$ cat src/rtl/alu_pkg.sv
// Shared types for the pipelined ALU: opcode enum, flag vector type and flag bit positions.
package alu_pkg;

    typedef enum logic [3:0] {
        OpAdd  = 4'd0,
        OpSub  = 4'd1,
        OpAnd  = 4'd2,
        OpOr   = 4'd3,
        OpXor  = 4'd4,
        OpNand = 4'd5,
        OpNor  = 4'd6,
        OpXnor = 4'd7,
        OpShl  = 4'd8,
        OpShr  = 4'd9,
        OpRol  = 4'd10,
        OpRor  = 4'd11,
        OpInc  = 4'd12,
        OpDec  = 4'd13,
        OpEq   = 4'd14,
        OpLtu  = 4'd15
    } alu_op_e;

    typedef logic [3:0] alu_flags_t;

    localparam int unsigned FLG_C = 0;
    localparam int unsigned FLG_Z = 1;
    localparam int unsigned FLG_N = 2;
    localparam int unsigned FLG_V = 3;

endpackage

$ cat src/rtl/alu_core.sv
// Combinational ALU evaluator: one result and {V,N,Z,C} flags per opcode,
// with optional unsigned saturation for ADD/SUB/INC/DEC.
module alu_core
    import alu_pkg::*;
#(
    parameter int unsigned DATA_W = 8,
    parameter bit          SAT_EN = 1'b0
) (
    input  logic [DATA_W-1:0] a,
    input  logic [DATA_W-1:0] b,
    input  alu_op_e           op,
    output logic [DATA_W-1:0] c,
    output alu_flags_t        flags
);

    localparam int unsigned SW  = $clog2(DATA_W);
    localparam int unsigned MSB = DATA_W - 1;

    logic [SW-1:0]       amt;
    logic [SW-1:0]       rot;
    logic [DATA_W-1:0]   opnd;
    logic [DATA_W-1:0]   res;
    logic [DATA_W:0]     sum;
    logic [DATA_W:0]     diff;
    logic [DATA_W:0]     shl_w;
    logic [DATA_W:0]     shr_w;
    logic [2*DATA_W-1:0] rol_w;
    logic [2*DATA_W-1:0] ror_w;
    logic                carry;
    logic                ovf;

    always_comb begin
        amt  = b[SW-1:0];
        // Rotation is modulo the width so non-power-of-two widths stay well defined.
        rot  = SW'(32'(amt) % DATA_W);
        opnd = (op == OpInc || op == OpDec) ? DATA_W'(1) : b;
        sum  = {1'b0, a} + {1'b0, opnd};
        diff = {1'b0, a} - {1'b0, opnd};
        // One guard bit on each side captures the last bit shifted out.
        shl_w = {1'b0, a} << amt;
        shr_w = {a, 1'b0} >> amt;
        rol_w = {a, a} << rot;
        ror_w = {a, a} >> rot;

        res   = '0;
        carry = 1'b0;
        ovf   = 1'b0;

        unique case (op)
            OpAdd, OpInc: begin
                res   = sum[MSB:0];
                carry = sum[DATA_W];
                ovf   = (a[MSB] == opnd[MSB]) && (sum[MSB] != a[MSB]);
                if (SAT_EN && carry) res = '1;
            end
            OpSub, OpDec: begin
                res   = diff[MSB:0];
                carry = diff[DATA_W];
                ovf   = (a[MSB] != opnd[MSB]) && (diff[MSB] != a[MSB]);
                if (SAT_EN && carry) res = '0;
            end
            OpAnd:  res = a & b;
            OpOr:   res = a | b;
            OpXor:  res = a ^ b;
            OpNand: res = ~(a & b);
            OpNor:  res = ~(a | b);
            OpXnor: res = ~(a ^ b);
            OpShl: begin
                res   = shl_w[MSB:0];
                carry = shl_w[DATA_W];
            end
            OpShr: begin
                res   = shr_w[DATA_W:1];
                carry = shr_w[0];
            end
            OpRol: begin
                res   = rol_w[2*DATA_W-1:DATA_W];
                carry = (amt != '0) && res[0];
            end
            OpRor: begin
                res   = ror_w[MSB:0];
                carry = (amt != '0) && res[MSB];
            end
            OpEq:  res = {{(DATA_W-1){1'b0}}, (a == b)};
            OpLtu: res = {{(DATA_W-1){1'b0}}, (a < b)};
            default: ;
        endcase

        c            = res;
        flags        = '0;
        flags[FLG_C] = carry;
        flags[FLG_Z] = (res == '0);
        flags[FLG_N] = res[MSB];
        flags[FLG_V] = ovf;
    end

endmodule

$ cat src/rtl/alu_pipe.sv
// Pipelined ALU: alu_core result registered through STAGES valid/ready stages
// with full backpressure and a combinational ready chain.
module alu_pipe
    import alu_pkg::*;
#(
    parameter int unsigned DATA_W = 8,
    parameter int unsigned STAGES = 2,
    parameter bit          SAT_EN = 1'b0
) (
    input  logic              clk,
    input  logic              rst_n,
    input  logic              in_valid,
    output logic              in_ready,
    input  logic [DATA_W-1:0] in_a,
    input  logic [DATA_W-1:0] in_b,
    input  alu_op_e           in_op,
    output logic              out_valid,
    input  logic              out_ready,
    output logic [DATA_W-1:0] out_c,
    output alu_flags_t        out_flags,
    output logic              busy
);

    logic [DATA_W-1:0] core_c;
    alu_flags_t        core_flags;

    logic [STAGES-1:0] valid_q;
    logic [STAGES-1:0] load;
    logic [DATA_W-1:0] c_q     [STAGES];
    alu_flags_t        flags_q [STAGES];

    alu_core #(
        .DATA_W(DATA_W),
        .SAT_EN(SAT_EN)
    ) u_core (
        .a    (in_a),
        .b    (in_b),
        .op   (in_op),
        .c    (core_c),
        .flags(core_flags)
    );

    // A stage loads when empty or when its content moves on this cycle;
    // walking from the output back gives a bubble-free ready chain.
    always_comb begin
        logic nxt;
        nxt  = out_ready;
        load = '0;
        for (int i = STAGES - 1; i >= 0; i--) begin
            load[i] = !valid_q[i] || nxt;
            nxt     = load[i];
        end
    end

    always_ff @(posedge clk or negedge rst_n) begin
        if (!rst_n) begin
            valid_q <= '0;
            for (int i = 0; i < STAGES; i++) begin
                c_q[i]     <= '0;
                flags_q[i] <= '0;
            end
        end else begin
            if (load[0]) begin
                valid_q[0] <= in_valid;
                if (in_valid) begin
                    c_q[0]     <= core_c;
                    flags_q[0] <= core_flags;
                end
            end
            for (int i = 1; i < STAGES; i++) begin
                if (load[i]) begin
                    valid_q[i] <= valid_q[i-1];
                    if (valid_q[i-1]) begin
                        c_q[i]     <= c_q[i-1];
                        flags_q[i] <= flags_q[i-1];
                    end
                end
            end
        end
    end

    assign in_ready  = load[0];
    assign out_valid = valid_q[STAGES-1];
    assign out_c     = c_q[STAGES-1];
    assign out_flags = flags_q[STAGES-1];
    assign busy      = |valid_q;

endmodule

$ cat config.mk
export PLATFORM = ihp-sg13g2
export DESIGN_NAME = alu_pipe
export DESIGN_NICKNAME = d
export VERILOG_FILES = /design/src/rtl/alu_pkg.sv /design/src/rtl/alu_core.sv /design/src/rtl/alu_pipe.sv
export SDC_FILE = /design/constraint.sdc
export NUM_CORES = 1
export LEC_CHECK = 0
export BUFFER_PORTS_ARGS = -buffer_cell sg13g2_buf_2
export CORE_MARGIN = 22
export CORE_UTILIZATION = 65
export DETAILED_ROUTE_END_ITERATION = 10
export GPL_ROUTABILITY_DRIVEN = 0
export GPL_TIMING_DRIVEN = 0
export HOLD_SLACK_MARGIN = 0.02
export PLACE_DENSITY = 0.93
export SKIP_LAST_GASP = 1
export SLEW_MARGIN = 20
export SYNTH_ARGS = -nofsm -noshare
export SYNTH_HDL_FRONTEND = slang
export SYNTH_HIERARCHICAL = 1
export SYNTH_SLANG_ARGS = --single-unit
$ cat constraint.sdc
create_clock -name clk -period 4.6 [get_ports clk]
set_input_delay 1.38 -clock clk [delete_from_list [all_inputs] [get_ports clk]]
set_output_delay 1.38 -clock clk [all_outputs]
set_load 0.005 [all_outputs]
==> flow_summary_export.csv, run 1 <==
group,metric,value,unit
sta,relSlewSlack,0.753,
setup_path,rrSetupSlack,3460,ps
setup_path,crit_chain,"buf_8 > nand3b_1 > buf_8 > buf_8 > buf_1 > buf_2 > buf_1 > buf_2 > buf_1 > and2_1 > o21ai_1 > o21ai_1 > nor4_1 > nor3_1 > nand4_1 > nor4_2 > mux2_1",
yosys,synth_fp_nets,677,
routing,final_antenna_net_count,0,
yosys,synthCells,653,
routing,totalWireLength,22700,um
power_and_ir_drop,p_int,580,uW
setup_path,cp.arrival,3760,ps
clock_network,numCtsBuffers,5,
grt,antenna_found_initial,0,
power_and_ir_drop,p_sw,253,uW
setup_path,crit_path_end_kind,"register",
yosys,synthDistinctLibCells,34,
finish,final_layout_size_suffix_gt1_frac,0.0819,
setup_path,r2r_start,"valid_q[0]",
die,chipHeight,154,um
clock_network,clk_pin_slew,50,ps
grt,grt_max_degree,9,
place,portBuffers,28,
sta,max_freq,272,MHz
die,die-area,23800,sq um
yosys,avgSynthCellArea,12.1,sq um
die,coreArea,11600,sq um
power_and_ir_drop,powerDensity,96.5,nW/um^2
yosys,synth_seq_cells,26,
finish,seqCellArea,1270,sq um
min_path,hold_class,"reg2reg",
die,rows,28,
routing,drtIter0Drc,711,
sta,hold_viol_final,0,
die,initial_core_util,0.678,
flow_run,drv_cap,0,
yosys,ys.warnings.count,4,
finish,multi_input_area,5780,sq um
setup_path,worstPathMaxFanout,8,
grt,grt_overflow,0,
finish,final_area,8640,sq um
clock_network,cts_resized,0,
sta,holdWs,320,ps
setup_path,cp_slowest_cell,"nand4_1",
setup_path,cp-start-kind,"input pin",
power_and_ir_drop,swShare,0.304,
routing,wl_per_cell,30.4,um
finish,syn2layout_area_growth,9.52,%
finish,layout.nets,769,
clock_network,insertion_delay,190,ps
sta,fin_tns_setup,0,ps
power_and_ir_drop,p_leak,234,nW
grt,grt_first_pass_wirelength,34900,um
routing,dr.pass1.iters,5,
power_and_ir_drop,comb_power_share,0.418,
grt,grt_pass1_vias,5160,
sta,skew,1.94,ps
place,placed_cell_area,8550,sq um
clock_network,cts.path.max_buffers,2,
yosys,netlist_area,7890,sq um
sta,fin_crit_sh,0.800,
sta,final-max-slew-violation-count,0,
setup_path,timing.rr.end,"c_q[13]",
clock_network,postCtsHoldBufs,0,
die,nWellTaps,0,
routing,vias,5681,
sta,fanout_violations,0,
clock_network,postCtsSetupBuffers,0,
die,ios,39,
power_and_ir_drop,power_frac_clock,0.105,
clock_network,clkSinkCount,26,
setup_path,crit_start,"in_op[1]",
yosys,seq_area_frac_synth,0.162,
die,die_w,154,um
sta,tightest_slew,619,ps
setup_path,criticalPathCategory,"in2reg",
finish,antenna_cells,0,
setup_path,cp-endpoint,"flags_q[5]",
routing,via_per_inst,7.63,
finish,final_util,0.743,
setup_path,reg2reg_depth,5,
outcome,status,"finished, final reports clean",
grt,grtUsageTotal,0.127,
sta,setup_viol,0,
sta,min_period,3680,ps
clock_network,htreeDepth,2,
power_and_ir_drop,power,833,uW
routing,route.detailed.drc,0,
clock_network,cts_tree,"done",
power_and_ir_drop,vdd_ir_drop_max,2.61,mV
finish,num-fill-cells,569,
setup_path,cpPeakStageDelay,270,ps
clock_network,cts_root_buf,"buf_4",
setup_path,cp.required,4680,ps
sta,rsz0062_at_grt,"no",
power_and_ir_drop,seqPwrFrac,0.478,
place,dp_hpwl,18900,um
[logic make-up after synthesis]
group	count (synthesis)	synth area share
muxes	54	0.147
xor gates and xnor gates	18	0.0331
buffers and inverters	102	0.105
and+or+nand+nor	303	0.352
DFF	26	0.162
AOI/OAI and AO/OA	150	0.201
[worst min-delay path by stage]
stage	startpoint	end	slack [ps]	cells after the start
3_5_place_dp	out_c[6]	out_c[6]	310	1
4_1_cts	c_q[14]	c_q[14]	320	1
6_report	c_q[14]	c_q[14]	320	1
5_1_grt	out_flags[1]	out_flags[1]	330	1
3_3_place_gp	valid_q[0]	valid_q[1]	300	1
2_1_floorplan	valid_q[0]	valid_q[1]	280	1
[routing by layer]
| layer | GRT usage | up-vias | wire length [um] | part of all wire |
|---|---|---|---|---|
| Metal5 | 0.000451 | - | 343 | 0.015 |
| Metal4 | 0.0198 | 46 | 3630 | 0.16 |
| Metal3 | 0.191 | 593 | 9570 | 0.42 |
| Metal2 | 0.313 | 2486 | 9110 | 0.40 |
| Metal1 | - | 2556 | - | - |
[power groups by stage]
stage / clock, mW / combinational (mW) / sequential, mW
finish: 0.0872 / 0.348 / 0.398
CTS: 0.0897 / 0.340 / 0.399
floorplan: 0 / 0.231 / 0.393
global placement: 0 / 0.310 / 0.398
detailed placement: 0 / 0.338 / 0.403
global route: 0.0972 / 0.373 / 0.403
[per-stage QoR]
stage | cells | setup slack (ps)
after detailed placement | 738 | 814
after CTS | 745 | 1010
after floorplan | 653 | 1590
after global routing | 745 | 824
after global placement | 681 | 1340
final | 745 | 920
[synthesized netlist by cell type]
library cell / count / area [sq um]
nor4_1: 15 / 163
and3_1: 4 / 50.8
mux4_1: 9 / 343
nor4_2: 1 / 21.8
or3_1: 6 / 76.2
or2_1: 14 / 127
nor2_1: 45 / 327
and2_1: 21 / 191
nand2_1: 68 / 494
nand2_2: 1 / 10.9
dfrbpq_1: 26 / 1270
or4_1: 5 / 72.6
nor2b_1: 14 / 127
o21ai_1: 50 / 454
nand3_1: 27 / 245
a221oi_1: 22 / 319
mux2_2: 2 / 39.9
nand2b_1: 22 / 200
buf_4: 2 / 29.0
buf_1: 60 / 435
nor3_1: 26 / 236
inv_1: 19 / 103
buf_8: 5 / 118
xnor2_1: 13 / 189
a21oi_1: 40 / 363
mux2_1: 43 / 780
a22oi_1: 19 / 206
xor2_1: 5 / 72.6
a21oi_2: 1 / 14.5
and4_1: 14 / 203
a21o_1: 18 / 229
nand3b_1: 6 / 76.2
nand4_1: 14 / 152
buf_2: 16 / 145
[placed cells by master, fill, tap and decap left out, types with 19 or more instances in the layout]
master,synthesis,routed
buf_1,60,117
nand2_1,68,68
o21ai_1,50,50
nor2_1,45,45
buf_2,16,44
mux2_1,43,43
a21oi_1,40,40
nand3_1,27,27
dfrbpq_1,26,26
nor3_1,26,26
nand2b_1,22,22
a221oi_1,22,22
inv_1,19,21
and2_1,21,21
a22oi_1,19,19
[cell type report]
cell class,count,share of cell area
plain buffers,83,0.0842
clock buffers,5,0.00840
clock inverters,2,0.00126
inverters,19,0.0120
multi-input cells,525,0.669
flip-flops and latches,26,0.147
repair buffers,85,0.0773
[critical path, delay by kind of cell]
kind | cells | cell delay (ps)
buf+inv | 8 | 1130
simple gates | 6 | 950
compound gates | 2 | 170
mux | 1 | 140
[registers in the layout (all words and copies together) (netlist names)]
name / flops
out_c: 8
flags_q: 4
valid_q: 2
c_q: 8
out_flags: 4
Note: power is estimated with default switching activity, not from simulation.
==> inputs of run 2 (changes only) <==
--- a/config.mk
+++ b/config.mk
@@ -5,14 +5,15 @@
 export SDC_FILE = /design/constraint.sdc
 export NUM_CORES = 1
 export LEC_CHECK = 0
+export ABC_AREA = 1
 export BUFFER_PORTS_ARGS = -buffer_cell sg13g2_buf_2
 export CORE_MARGIN = 22
-export CORE_UTILIZATION = 65
+export CORE_UTILIZATION = 56
 export DETAILED_ROUTE_END_ITERATION = 10
 export GPL_ROUTABILITY_DRIVEN = 0
 export GPL_TIMING_DRIVEN = 0
 export HOLD_SLACK_MARGIN = 0.02
-export PLACE_DENSITY = 0.93
+export PLACE_DENSITY = 0.87
 export SKIP_LAST_GASP = 1
 export SLEW_MARGIN = 20
 export SYNTH_ARGS = -nofsm -noshare
==> constraint.sdc (replaced) <==
create_clock -name clk -period 3 [get_ports clk]
set_input_delay 0.9 -clock clk [delete_from_list [all_inputs] [get_ports clk]]
set_output_delay 0.9 -clock clk [all_outputs]
set_load 0.005 [all_outputs]
==> flow_summary_export.csv, run 2 <==
group,metric,value,unit
outcome,status,"finished, final reports clean",
sta,final-max-slew-violation-count,0,
clock_network,postCtsHoldBufs,0,
clock_network,cts_root_buf,"buf_4",
setup_path,cp.required,3080,ps
finish,antenna_cells,0,
finish,final-instance-count-excl-fill,658,
power_and_ir_drop,power,1.10,mW
finish,final_common_cell,"nand2_1",
clock_network,clk_pin_slew,50,ps
sta,fanout_violations,0,
routing,wl_metal4,1480,um
clock_network,htreeDepth,2,
die,initial_core_util,0.578,
yosys,synth_common_cells,"nand2_1 (126), inv_1 (78), o21ai_1 (55), nor2_1 (54), nand3_1 (51)",
clock_network,cts.path.max_buffers,2,
yosys,synthFlopType,"dfrbpq_1",
setup_path,cp_slowest_cell,"nand4_1",
place,placed_cells,651,
routing,final_antenna_net_count,0,
sta,skew,3.28,ps
die,ios,39,
sta,fin_crit_sh,0.940,
routing,totalWireLength,14900,um
routing,wl_per_cell,22.6,um
yosys,synthDistinctLibCells,34,
min_path,hold_class,"reg2reg",
clock_network,cts_tree,"done",
sta,holdWs,291,ps
setup_path,cpPeakStageDelay,190,ps
place,placed_cell_area,6610,sq um
routing,dr.pass1.iters,4,
clock_network,numCtsBuffers,5,
routing,wl_metal3,6020,um
sta,tightest_slew,446,ps
grt,grt_pass1_vias,3975,
clock_network,clkSinkCount,26,
yosys,seq_area_frac_synth,0.206,
grt,grt_first_pass_wirelength,23900,um
yosys,synthCells,599,
setup_path,criticalPathCategory,"in2reg",
sta,relSlewSlack,0.822,
sta,rsz0062_at_grt,"no",
yosys,yosys.area.top_type,"dfrbpq_1",
finish,final_util,0.628,
sta,setup_ws,181,ps
clock_network,postCtsSetupBuffers,0,
finish,syn2layout_area_growth,8.52,%
routing,via_per_inst,6.36,
place,portBuffers,30,
place,dp_hpwl,12600,um
routing,route.detailed.drc,0,
place,pre_cts_slack,-175,ps
setup_path,rrSetupSlack,1960,ps
routing,vias,4187,
die,die-area,22200,sq um
power_and_ir_drop,p_leak,271,nW
setup_path,crit_path_end_kind,"register",
yosys,ys.warnings.count,4,
setup_path,cp.arrival,2890,ps
clock_network,insertion_delay,190,ps
routing,wl_metal2,7340,um
grt,antenna_found_initial,0,
die,nWellTaps,0,
setup_path,cp-start-kind,"input pin",
finish,final_area,6700,sq um
sta,setup_viol,0,
sta,max_freq,355,MHz
finish,final_cell_mix,"nand2_1 (126), inv_1 (80), o21ai_1 (55)",
finish,layout.nets,682,
grt,grt_overflow,0,
sta,min_period,2820,ps
yosys,synth_seq_cells,26,
setup_path,worstPathMaxFanout,8,
die,die_w,149,um
grt,grtUsageTotal,0.0919,
power_and_ir_drop,powerDensity,164,nW/um^2
power_and_ir_drop,vdd_ir_drop_max,2.60,mV
yosys,yosysMostFrequentCell,"nand2_1",
flow_run,drv_cap,0,
finish,final_layout_size_suffix_gt1_frac,0.176,
grt,grt_max_degree,9,
die,rows,27,
yosys,synth_fp_nets,623,
die,chipHeight,149,um
setup_path,worst_path_most_repeated_cell,"buf_2",
routing,drtIter0Drc,409,
sta,hold_viol_final,0,
die,coreArea,10700,sq um
setup_path,crit_chain,"buf_2 > buf_4 > buf_2 > buf_2 > buf_1 > buf_2 > buf_2 > a21oi_1 > nand2_1 > nand2_1 > nor3_2 > nand4_1 > a21oi_1 > nand4_1 > nor2_2 > nor2b_2 > nand3_1 > nand2_2",
sta,fin_tns_setup,0,ps
yosys,synth_area_leaders,"dfrbpq_1 (21%), nand2_1 (15%), o21ai_1 (8.1%)",
yosys,netlist_area,6180,sq um
yosys,synth_top_area_frac,0.206,
yosys,avgSynthCellArea,10.3,sq um
[run 2: worst paths after layout]
kind	start	endpoint	cells after the start
min	c_q[14]	c_q[14]	2
max in group asynchronous	rst_n	out_c[5]	4
min reg2reg	c_q[14]	c_q[14]	2
max reg2reg	valid_q[1]	flags_q[4]	7
max	in_b[1]	flags_q[5]	18
min in group asynchronous	rst_n	flags_q[7]	2
[run 2: cell families (layout without fill, tap and decap cells)]
kind of cell	Yosys count	count (layout)	synth area share
buf+inv	127	186	0.155
xor+xnor	4	4	0.00940
mux	1	1	0.00294
simple gates	320	320	0.438
flops	26	26	0.206
compound gates	121	121	0.189
[run 2: routing by layer]
metal | share of wire | GRT usage | vias to the layer above
Metal1 | - | - | 2042
Metal2 | 0.49 | 0.242 | 1909
Metal3 | 0.41 | 0.133 | 233
Metal4 | 0.10 | 0.00634 | 3
Metal5 | 0.0012 | 0 | -
[run 2: cell type report]
type	count	area (sq um)
flip-flops and latches	26	1270
plain buffers	44	479
inverters	83	479
repair buffers	52	435
fillers	655	3980
multi-input cells	446	3950
clock buffers	5	72.6
clock inverters	2	10.9
[run 2: report_power, final]
group,switching [mW],internal (mW)
Sequential,0.0260,0.563
Combinational,0.225,0.154
Clock,0.0702,0.0636
[run 2: timing repair]
item	4_1_cts	5_1_grt
endpoints found under the hold margin	0	0
resized for setup	0	3
setup endpoints to repair	0	1
[run 2: worst max-delay path, delay by kind of cell]
| kind | cells | cell delay (ps) |
|---|---|---|
| compound gates | 2 | 280 |
| buf+inv | 7 | 820 |
| simple gates | 9 | 890 |
==> inputs of run 3 (changes only) <==
==> constraint.sdc (replaced) <==
create_clock -name clk -period 3 [get_ports clk]
set_input_delay 0.15 -clock clk [delete_from_list [all_inputs] [get_ports clk]]
set_output_delay 0.15 -clock clk [all_outputs]
set_load 0.005 [all_outputs]
==> flow_summary_export.csv, run 3 (synthesis results as in run 2) <==
group,metric,value,unit
routing,final_antenna_net_count,0,
setup_path,reg2reg_depth,7,
sta,relSlewSlack,0.814,
die,rows,27,
sta,hold_viol_final,0,
clock_network,cts.path.max_buffers,2,
die,die_w,149,um
finish,multi_input_area,3950,sq um
sta,fin_crit_sh,0.754,
sta,fanout_violations,0,
die,die-area,22200,sq um
sta,min_period,2260,ps
clock_network,htreeDepth,2,
setup_path,criticalPathCategory,"in2reg",
clock_network,insertion_delay,190,ps
grt,grt_first_pass_wirelength,23900,um
finish,layout.nets,682,
grt,grt_overflow,0,
clock_network,cts_tree,"done",
clock_network,numCtsBuffers,5,
finish,final_common_cell,"nand2_1",
sta,final-max-slew-violation-count,0,
setup_path,cp_slowest_cell,"nand4_1",
power_and_ir_drop,powerDensity,164,nW/um^2
finish,final_layout_size_suffix_gt1_frac,0.172,
setup_path,cp-start-kind,"input pin",
routing,totalWireLength,14800,um
setup_path,timing.rr.end,"flags_q[4]",
sta,max_freq,442,MHz
setup_path,r2r_start,"valid_q[1]",
min_path,hold_class,"in2reg",
die,ios,39,
setup_path,cp.arrival,2340,ps
routing,route.detailed.drc,0,
power_and_ir_drop,p_leak,271,nW
routing,wl_per_cell,22.6,um
sta,rsz0062_at_grt,"no",
sta,tightest_slew,467,ps
sta,setup_viol,0,
clock_network,postCtsSetupBuffers,0,
power_and_ir_drop,power_frac_clock,0.122,
sta,holdWs,158,ps
grt,antenna_found_initial,0,
die,coreArea,10700,sq um
setup_path,rrSetupSlack,1960,ps
min_path,holdPathEnd,"c_q[9]",
power_and_ir_drop,comb_power_share,0.343,
sta,fin_tns_setup,0,ps
finish,antenna_cells,0,
die,initial_core_util,0.578,
setup_path,cpPeakStageDelay,220,ps
clock_network,clkSinkCount,26,
routing,via_per_inst,6.32,
place,placed_cell_area,6610,sq um
finish,final_cell_mix,"nand2_1 (126), inv_1 (80), o21ai_1 (55)",
routing,dr.pass1.iters,5,
finish,syn2layout_area_growth,8.34,%
place,portBuffers,30,
clock_network,cts_root_buf,"buf_4",
min_path,min_from,"in_valid",
min_path,holdPathStages,3,
die,nWellTaps,0,
finish,seqCellArea,1270,sq um
setup_path,crit_path_end_kind,"register",
die,chipHeight,149,um
clock_network,cts_resized,0,
outcome,status,"finished, final reports clean",
power_and_ir_drop,p_sw,321,uW
power_and_ir_drop,vdd_ir_drop_max,2.60,mV
routing,drtIter0Drc,425,
clock_network,postCtsHoldBufs,0,
grt,grt_pass1_vias,3975,
grt,grtUsageTotal,0.0919,
power_and_ir_drop,seqPwrFrac,0.535,
setup_path,worstPathMaxFanout,8,
setup_path,crit_buf_inv,7,
power_and_ir_drop,p_int,779,uW
finish,final_area,6690,sq um
finish,num-fill-cells,658,
clock_network,clk_pin_slew,50,ps
flow_run,drv_cap,0,
place,dp_hpwl,12600,um
sta,skew,3.68,ps
setup_path,crit_chain,"buf_2 > buf_4 > buf_1 > buf_2 > buf_1 > buf_2 > buf_1 > a21oi_1 > nand2_1 > nand2_1 > nor3_1 > nand4_1 > a21oi_1 > nand4_1 > nor2_2 > nor2b_2 > nand3_1 > nand2_2",
grt,grt_max_degree,9,
setup_path,cp.required,3080,ps
setup_path,cp_top_family,"simple AND/OR/NAND/NOR gates",
power_and_ir_drop,swShare,0.291,
routing,vias,4159,
[run 3: changes by cell type in the layout (fill, tap and decap cells not counted)]
cell / before / now
nor3_2: 3 / 2
nor3_1: 7 / 8
buf_1: 41 / 43
buf_2: 44 / 42
[run 3: routing by layer]
metal / GRT usage / wire (um) / share of wire
Metal5: 0 / 4 / 0.00027
Metal4: 0.00634 / 1390 / 0.094
Metal3: 0.133 / 6090 / 0.41
Metal2: 0.242 / 7350 / 0.50
[run 3: area by class of cell]
| cell class | instances | share of cell area |
|---|---|---|
| timing repair buffer | 52 | 0.0645 |
| buffer | 44 | 0.0716 |
| sequential | 26 | 0.190 |
| clock buffer | 5 | 0.0108 |
| multi-input combinational | 446 | 0.590 |
| inverter | 83 | 0.0716 |
| clock inverter | 2 | 0.00163 |
[run 3: worst max-delay path by stage]
stage	startpoint	endpoint	slack (ps)	depth (start not counted)
finish	in_b[1]	flags_q[5]	740	18
floorplan	in_op[1]	flags_q[6]	1340	21
detailed placement	in_b[1]	flags_q[5]	570	18
global route	in_b[1]	flags_q[5]	570	18
global placement	in_b[0]	flags_q[5]	1090	20
CTS	in_b[1]	flags_q[5]	780	18
[run 3: power groups by stage]
| stage | combinational [mW] | clock (mW) | sequential, mW |
|---|---|---|---|
| 6_report | 0.377 | 0.134 | 0.589 |
| 3_3_place_gp | 0.348 | 0 | 0.591 |
| 4_1_cts | 0.374 | 0.137 | 0.589 |
| 3_5_place_dp | 0.373 | 0 | 0.595 |
| 5_1_grt | 0.419 | 0.146 | 0.594 |
| 2_1_floorplan | 0.252 | 0 | 0.587 |
[run 3: metrics by stage]
| step | std cells | util | total power [mW] | worst slack [ps] |
|---|---|---|---|---|
| floorplan | 599 | - | 0.839 | 1340 |
| finish | 658 | 0.627 | 1.10 | 737 |
| detailed placement | 651 | 0.619 | 0.968 | 575 |
| CTS | 658 | 0.627 | 1.10 | 776 |
| global placement | 629 | 0.604 | 0.939 | 1090 |
| global route | 658 | 0.627 | 1.16 | 568 |
[run 3: worst register-to-register path, delay by kind of cell, from the launching register on]
kind,cells,stage delay (ps)
buffers and inverters,3,410
flip-flops,1,220
AND/OR/NAND/NOR,4,290
